[config.mk]
export PLATFORM = ihp-sg13g2
export DESIGN_NAME = leaf_stream_packetizer
export DESIGN_NICKNAME = d
export VERILOG_FILES = /design/src/rtl/leaf_stream_packetizer.sv
export SDC_FILE = /design/constraint.sdc
export NUM_CORES = 1
export LEC_CHECK = 0
export BUFFER_PORTS_ARGS = -buffer_cell sg13g2_buf_2
export CAP_MARGIN = 20
export CORE_MARGIN = 30
export CORE_UTILIZATION = 44
export CTS_BUF_LIST = sg13g2_buf_2
export CTS_CLUSTER_SIZE = 7
export DETAILED_ROUTE_END_ITERATION = 6
export MAX_ROUTING_LAYER = Metal4
export PLACE_DENSITY = 0.81
export SLEW_MARGIN = 10
export SYNTH_ARGS = -nofsm -noshare
export SYNTH_HDL_FRONTEND = slang
export SYNTH_SLANG_ARGS = --single-unit
[constraint.sdc]
create_clock -name clk -period 1.6 [get_ports clk]
set_clock_uncertainty 0.2 [all_clocks]
set_input_delay 0.08 -clock clk [delete_from_list [all_inputs] [get_ports clk]]
set_output_delay 0.08 -clock clk [all_outputs]
set_load 0.005 [all_outputs]
[src/rtl/leaf_stream_packetizer.sv]
// Transmit side of the leaf-to-BFT stream link: packs user words into BFT packets,
// spending one credit per packet and refilling from freespace-update packets.
module leaf_stream_packetizer #(
  parameter int PACKET_BITS           = 49,
  parameter int PAYLOAD_BITS          = 32,
  parameter int NUM_LEAF_BITS         = 5,
  parameter int NUM_PORT_BITS         = 4,
  parameter int NUM_ADDR_BITS         = 7,
  parameter int FREESPACE_UPDATE_SIZE = 64
) (
  input  logic                     clk,
  input  logic                     reset,
  input  logic [PACKET_BITS-1:0]   din_leaf_bft2interface,
  output logic [PACKET_BITS-1:0]   dout_leaf_interface2bft,
  input  logic [PAYLOAD_BITS-1:0]  din_user,
  input  logic                     vld_user,
  output logic                     ack_user,
  input  logic                     resend,
  output logic                     configured,
  output logic [NUM_ADDR_BITS:0]   credits
);

  localparam int CRED_W = NUM_ADDR_BITS + 1;
  localparam int CRED_LIMIT = 1 << NUM_ADDR_BITS;
  localparam logic [CRED_W-1:0] CRED_MAX = CRED_W'(CRED_LIMIT);
  localparam int PORT_LSB = PAYLOAD_BITS + NUM_ADDR_BITS;

  typedef enum logic [1:0] {UNCFG, RUN, STALL} state_t;

  state_t                     state_q, state_d;
  logic [CRED_W-1:0]          credits_q, credits_d;
  logic [NUM_ADDR_BITS-1:0]   addr_cnt_q, addr_cnt_d;
  logic [NUM_LEAF_BITS-1:0]   dest_leaf_q, dest_leaf_d;
  logic [NUM_PORT_BITS-1:0]   dest_port_q, dest_port_d;
  logic                       configured_q, configured_d;
  logic [PACKET_BITS-1:0]     dout_q, dout_d;
  logic                       send;

  // Credits only decrement while nonzero, so the sum never goes negative;
  // an update that would overshoot the remote buffer size is clipped.
  function automatic logic [CRED_W-1:0] next_credits(input logic [CRED_W-1:0] cur,
                                                     input logic dec, input logic inc);
    int sum;
    sum = int'(cur) - int'(dec) + (inc ? FREESPACE_UPDATE_SIZE : 0);
    if (sum > CRED_LIMIT) return CRED_MAX;
    return CRED_W'(sum);
  endfunction

  logic                     in_vld;
  logic [NUM_PORT_BITS-1:0] in_port;
  logic                     in_update;
  logic                     in_config;
  logic                     unused_in_bits;

  assign in_vld    = din_leaf_bft2interface[PACKET_BITS-1];
  assign in_port   = din_leaf_bft2interface[PORT_LSB +: NUM_PORT_BITS];
  assign in_update = in_vld && (in_port == '0);
  assign in_config = in_vld && (in_port == NUM_PORT_BITS'(1));
  assign unused_in_bits = ^{din_leaf_bft2interface[PACKET_BITS-2 -: NUM_LEAF_BITS],
                            din_leaf_bft2interface[PAYLOAD_BITS +: NUM_ADDR_BITS],
                            din_leaf_bft2interface[PAYLOAD_BITS-1:NUM_LEAF_BITS+NUM_PORT_BITS]};

  always_ff @(posedge clk or posedge reset) begin
    if (reset) state_q <= UNCFG;
    else       state_q <= state_d;
  end

  // Transitions look at next-cycle credits so a refill resumes sending immediately.
  always_comb begin
    state_d = state_q;
    unique case (state_q)
      UNCFG:   if (in_config) state_d = (credits_d != '0) ? RUN : STALL;
      RUN:     if (credits_d == '0) state_d = STALL;
      STALL:   if (credits_d != '0) state_d = RUN;
      default: state_d = UNCFG;
    endcase
  end

  always_comb begin
    send     = (state_q == RUN) && vld_user && (credits_q != '0) && !resend;
    ack_user = send;
  end

  always_comb begin
    dest_leaf_d  = dest_leaf_q;
    dest_port_d  = dest_port_q;
    configured_d = configured_q;
    if (in_config) begin
      dest_leaf_d  = din_leaf_bft2interface[NUM_PORT_BITS +: NUM_LEAF_BITS];
      dest_port_d  = din_leaf_bft2interface[0 +: NUM_PORT_BITS];
      configured_d = 1'b1;
    end

    if (resend) begin
      addr_cnt_d = '0;
      credits_d  = CRED_MAX;
    end else begin
      addr_cnt_d = addr_cnt_q + {{(NUM_ADDR_BITS-1){1'b0}}, send};
      credits_d  = next_credits(credits_q, send, in_update);
    end

    dout_d = '0;
    if (send) dout_d = {1'b1, dest_leaf_q, dest_port_q, addr_cnt_q, din_user};
  end

  always_ff @(posedge clk or posedge reset) begin
    if (reset) begin
      credits_q    <= CRED_MAX;
      addr_cnt_q   <= '0;
      dest_leaf_q  <= '0;
      dest_port_q  <= '0;
      configured_q <= 1'b0;
      dout_q       <= '0;
    end else begin
      credits_q    <= credits_d;
      addr_cnt_q   <= addr_cnt_d;
      dest_leaf_q  <= dest_leaf_d;
      dest_port_q  <= dest_port_d;
      configured_q <= configured_d;
      dout_q       <= dout_d;
    end
  end

  assign dout_leaf_interface2bft = dout_q;
  assign configured              = configured_q;
  assign credits                 = credits_q;

endmodule
==> results.py, run 1 <==
metrics = {
    "die": {
        "core.rowCount": 29,
        "start_util_pct": 45.0,
        "design.die.area_um2": 29400,
        "core_um2": 12200,
        "die_w_um": 171,
        "io_pins": 144,
        "n_tap_cell": 0,
        "die_h_um": 171,
    },
    "final_layout": {
        "n_fill_cell": 542,
        "drive_gt1_share_pct": 33.0,
        "multi_input_area_um2": 1660,
        "areaGrowthSynthToFinish_pct": 41.7,
        "regArea_um2": 3720,
        "final_cell_mix": "buf_2, dfrbpq_1, and2_1, dlygate4sd3_1, buf_1",
        "final_common_cell": "buf_2",
        "final_nets": 541,
        "antenna_cells": 0,
        "stdcell_count": 458,
        "fin_util_pct": 63.7,
    },
    "synthesis": {
        "synthTopCellsByArea": "dfrbpq_1, and2_1, mux2_1",
        "yosysSeqAreaShare_pct": 68.1,
        "yosysTopAreaCell": "dfrbpq_1",
        "synth_top_cell_area_share_pct": 68.1,
        "synth.avg_cell_area_um2": 22.0,
        "synth_seq_cells": 76,
        "yosys_warnings": 1,
        "synth_cells": 248,
        "synth.distinct_cells": 29,
        "netlist_area_um2": 5460,
        "syn_nets": 333,
    },
    "worst_setup_path": {
        "required_ns": 1.61,
        "worst_setup_path_end_kind": "register",
        "cp-start-kind": "input port",
        "critPathKind": "in -> reg",
        "critPathTopFamily": "buffers and inverters",
        "path_depth": 10,
        "cp_slowest_cell": "dlygate4sd3_1",
        "path_cells": "dlygate4sd3_1 -> buf_2 -> nand2b_2 -> buf_1 -> or4_1 -> o21ai_1 -> buf_1 -> nand3_1 -> a21oi_1 -> a21o_1",
        "cp_slowest_stage_delay_ns": 0.36,
        "reg2regPathDepth": 8,
        "critPathMaxFanout": 4,
        "path_buf_inv": 4,
        "worstPathArrival_ns": 1.55,
        "critical_path.most_common_cell": "buf_1",
    },
    "place": {
        "dp_hpwl_um": 9520,
        "io_buffers": 108,
        "dp_cells": 382,
        "place_congestion": 0.737,
    },
    "sta": {
        "relSlewSlack_pct": 90.2,
        "post-route-period-util_pct": 96.1,
        "max_freq_ghz": 0.650,
        "setup_violations": 0,
        "hold_viol": 0,
        "setup-tns-final_ns": 0,
        "tightest_slew_ns": 0.245,
        "slew_viol_final": 0,
        "drv_fanout": 1,
        "min_period_ns": 1.54,
    },
    "run": {
        "maxCapViolations": 0,
    },
    "global_routing": {
        "grt_usage_pct": 8.84,
        "grt.overflow.total": 0,
        "grt_max_degree": 17,
        "antenna_found_initial": 0,
        "grt_pass1_vias": 2699,
        "grt_pass1_wl_um": 20100,
    },
    "clocking": {
        "clockRootBuffer": "buf_2",
        "clk_latency_ns": 0.32,
        "clockBufferDepth": 2,
        "cts.sinks": 76,
        "cts_tree": "done",
        "numCtsBuffers": 17,
        "cts_htree_levels": 4,
        "clkTransAtPathRegs_ns": 0.07,
    },
    "drt": {
        "vias_per_cell": 5.54,
        "wl_um": 14300,
        "vias": 2537,
        "postRouteAntennaNets": 0,
        "drtPass1Iterations": 4,
        "wl_per_cell_um": 31.2,
        "drt_iter0_markers": 125,
        "drc": 0,
    },
    "hold_path": {
        "hold_path.class": "in -> reg",
        "holdPathStages": 6,
    },
    "power": {
        "power.density_nw_per_um2": 625,
        "vdd_ir_drop_max_v": 0.00781,
        "leakagePower_nw": 345,
    },
    "outcome": {
        "violations": "max-fanout violations",
        "outcome": "finished with violations",
    },
}
==> metrics by stage <==
stage | hold WS [ns] | setup slack (ns) | total power [W] | instance area (um2)
after CTS | 0.0288 | -0.00287 | 0.00470 | 7620
after floorplan | -0.0335 | 0.0813 | 0.00359 | 5470
after global placement | 0.0309 | 0.0448 | 0.00395 | 6620
after global routing | 0.0352 | -0.00310 | 0.00504 | 7740
after detailed placement | 0.0320 | -0.0898 | 0.00398 | 6620
final | 0.0500 | 0.0619 | 0.00484 | 7740
==> cells by family (layout without fill, tap and decap cells) <==
group | after synthesis | count (layout) | share of synthesized area [%]
flops | 76 | 76 | 68.1
compound gates | 19 | 19 | 3.42
simple gates | 119 | 119 | 20.3
buf+inv | 14 | 224 | 2.16
mux | 11 | 11 | 3.65
xor+xnor | 9 | 9 | 2.39
==> power breakdown <==
group	total [W]	switching (W)	internal, W
clock network	0.000617	0.000403	0.000214
registers	0.00299	0.0000876	0.00291
logic	0.00123	0.000571	0.000655
==> synthesized netlist by cell type <==
library cell	n
or3_2	1
nor4_2	1
or4_1	1
nor2_1	17
a21o_1	3
nand2b_1	4
mux2_1	11
a21oi_1	7
dfrbpq_1	76
nand3b_1	1
nand3_1	5
nor3_1	6
xor2_1	5
buf_1	6
nand2b_2	2
xnor2_1	4
o21ai_1	7
nor4_1	6
nand4_1	2
buf_4	3
inv_1	4
nand2_1	6
or3_1	3
or2_1	4
and2_1	54
buf_2	1
or2_2	3
nor2b_1	3
a22oi_1	2
==> final timing paths <==
check	end	startpoint	slack [ns]
min in group asynchronous	state_q[1]	reset	0.18
min	credits[6]	din_leaf_bft2interface[42]	0.05
max	state_q[0]	resend	0.06
max in group asynchronous	dout_leaf_interface2bft[38]	reset	0.49
min reg2reg	dout_leaf_interface2bft[40]	dest_port_q[1]	0.08
max reg2reg	addr_cnt_q[3]	state_q[1]	0.07
==> layout make-up <==
type / instances / share of cell area (%)
Timing Repair Buffer: 199 / 27.8
Sequential cell: 76 / 48.1
Clock buffer: 17 / 1.99
Multi-Input combinational cell: 158 / 21.5
Inverter: 4 / 0.305
Clock inverter: 4 / 0.281
==> layer usage <==
metal | vias up | wire [um] | track usage, %
Metal1 | 1300 | - | -
Metal4 | 0 | 333 | 0.232
Metal2 | 1181 | 7870 | 16.6
Metal3 | 56 | 6070 | 9.47
Metal5 | - | 0 | -
==> sequential cells by signal, indices dropped and copies added (netlist names) <==
signal	flops
addr_cnt_q	7
configured	1
dout_leaf_interface2bft	49
dest_port_q	4
state_q	2
credits	8
dest_leaf_q	5
==> tightest hold or removal path, delay by kind of cell <==
kind	cells	cell delay, ns
compound gates	2	0.15
buf+inv	1	0.05
simple gates	3	0.26
==> repair_timing <==
| action | CTS | global route |
|---|---|---|
| gates cloned | 0 | 0 |
| pin swaps | 4 | 10 |
| hold buffers | 47 | 0 |
| endpoints found under the hold margin | 64 | 0 |
| gates resized for setup | 8 | 10 |
| setup buffers | 2 | 6 |
| endpoints found under the setup margin | 8 | 25 |
No activity file was read; power rests on OpenSTA's default activity.
==> inputs of run 2 (changes only) <==
- HOLD_SLACK_MARGIN: unset -> 0.06
==> results.py, run 2 (synthesis gave the netlist of run 1 again) <==
metrics = {
    "drt": {
        "wl_metal2_um": 8710,
        "drtPass1Iterations": 4,
        "postRouteAntennaNets": 0,
        "drc": 0,
        "vias_per_cell": 5.71,
        "wl_um": 15900,
        "dr_wl_metal3_um": 6360,
        "drt_iter0_markers": 152,
        "routed-wl-metal4_um": 835,
        "wl_per_cell_um": 33.1,
        "vias": 2748,
    },
    "global_routing": {
        "grt_pass1_wl_um": 20200,
        "grt_use_metal3_pct": 9.52,
        "grt.overflow.total": 0,
        "grt_usage_pct": 8.86,
        "grt_use_metal2_pct": 16.6,
        "grt_max_degree": 17,
        "antenna_found_initial": 0,
        "gr-usage-metal4_pct": 0.232,
        "grt_pass1_vias": 2725,
        "grt_busiest_layer": "Metal2",
    },
    "worst_setup_path": {
        "rr_startpoint": "state_q[1]",
        "worst_setup_path_end_kind": "register",
        "required_ns": 1.60,
        "reg2regPathDepth": 8,
        "r2r_end": "addr_cnt_q[3]",
        "worstPathArrival_ns": 1.57,
        "critPathMaxFanout": 6,
        "cp-startpoint": "state_q[1]",
        "r2r_setup_slack_ns": 0.03,
        "critPathKind": "reg -> reg",
        "critPathCapture": "addr_cnt_q[3]",
        "cp-start-kind": "register",
    },
    "final_layout": {
        "drive_gt1_share_pct": 31.4,
        "areaGrowthSynthToFinish_pct": 48.7,
        "antenna_cells": 0,
        "final_cell_mix": "buf_2, dfrbpq_1, dlygate4sd3_1, and2_1, buf_1",
        "final_common_cell": "buf_2",
        "largest_register_ffs": 49,
        "fin_util_pct": 66.9,
        "final_nets": 564,
        "n_fill_cell": 495,
    },
    "die": {
        "core_um2": 12200,
        "die_w_um": 171,
        "n_tap_cell": 0,
        "die_h_um": 171,
        "design.die.area_um2": 29400,
        "start_util_pct": 45.0,
        "io_pins": 144,
        "core.rowCount": 29,
    },
    "power": {
        "power.density_nw_per_um2": 604,
        "finalPower_w": 0.00491,
        "vdd_ir_drop_max_v": 0.00766,
        "leakagePower_nw": 334,
    },
    "outcome": {
        "outcome": "finished with violations",
        "violations": "max-fanout violations",
    },
    "hold_path": {
        "hold_path.class": "in -> reg",
    },
    "sta": {
        "setup_violations": 0,
        "slew_viol_final": 0,
        "max_freq_ghz": 0.637,
        "rsz0062_at_grt": "true",
        "hold_viol": 0,
        "relSlewSlack_pct": 89.9,
        "drv_fanout": 1,
        "tightest_slew_ns": 0.252,
        "min_period_ns": 1.57,
        "post-route-period-util_pct": 98.1,
    },
    "run": {
        "maxCapViolations": 0,
    },
    "clocking": {
        "cts_htree_levels": 4,
        "cts_tree": "done",
        "clkTransAtPathRegs_ns": 0.07,
        "clockBufferDepth": 2,
        "clockRootBuffer": "buf_2",
        "clk_latency_ns": 0.33,
        "numCtsBuffers": 17,
        "cts.sinks": 76,
    },
    "place": {
        "dp_hpwl_um": 9520,
        "place_congestion": 0.737,
        "io_buffers": 108,
    },
}
run 2: cell types whose count changed in the layout (fill, tap and decap cells not counted), sizes merged:
cell / before / now
buf: 169 / 168
dlygate4sd3: 47 / 71
run 2: repair_timing:
action	4_1_cts	5_1_grt
hold buffers	51	20
setup buffers	2	5
endpoints found under the setup margin	8	27
hold endpoints to repair	86	20
gates resized for setup	8	11
pin swaps	4	8
run 2: through the flow:
stage               hold WS [ns]  setup slack, ns  cells  setup TNS (ns)  area [um2]
finish                    0.0771           0.0309    481               0        8130
global route              0.0371          -0.0341    481         -0.0596        8130
CTS                       0.0610         -0.00287    456        -0.00287        7680
detailed placement        0.0320          -0.0898    382          -0.370        6620
global placement          0.0309           0.0448    382               0        6620
floorplan                -0.0335           0.0813    248               0        5470
run 2: layer usage:
metal   part of all wire, %  vias up
Metal1                    -     1347
Metal3                   40       89
Metal4                  5.2        0
Metal2                   55     1312
Metal5                    0        -
run 2: cell type report:
type                    instances  area (um2)  area share [%]
flip-flops and latches         76        3730            45.8
repair buffers                222        2530            31.2
multi-input cells             158        1670            20.5
clock buffers                  17         154            1.90
inverters                       4        23.6           0.290
clock inverters                 4        21.8           0.268
run 2: power breakdown:
part	internal [W]	switching, W
logic	0.000675	0.000582
clock network	0.000215	0.000436
registers	0.00291	0.0000955
total	0.00379	0.00111
run 2: how the worst min path moves through the flow:
stage / from / to / slack, ns / depth (start not counted)
floorplan: din_user[0] / dout_leaf_interface2bft[0] / -0.03 / 1
global placement: din_user[6] / dout_leaf_interface2bft[6] / 0.03 / 2
detailed placement: din_user[16] / dout_leaf_interface2bft[16] / 0.03 / 2
CTS: din_user[0] / dout_leaf_interface2bft[0] / 0.06 / 3
global route: din_user[27] / dout_leaf_interface2bft[27] / 0.04 / 3
finish: din_user[1] / dout_leaf_interface2bft[1] / 0.08 / 3
run 2: critical path, stage by stage, from the launching register on:
cell      delay, ns
dfrbpq_2       0.20
nand2b_2       0.16
or2_2          0.20
nor2_2         0.11
buf_2          0.13
buf_2          0.11
nand4_1        0.12
xor2_1         0.13
nor2_1         0.08
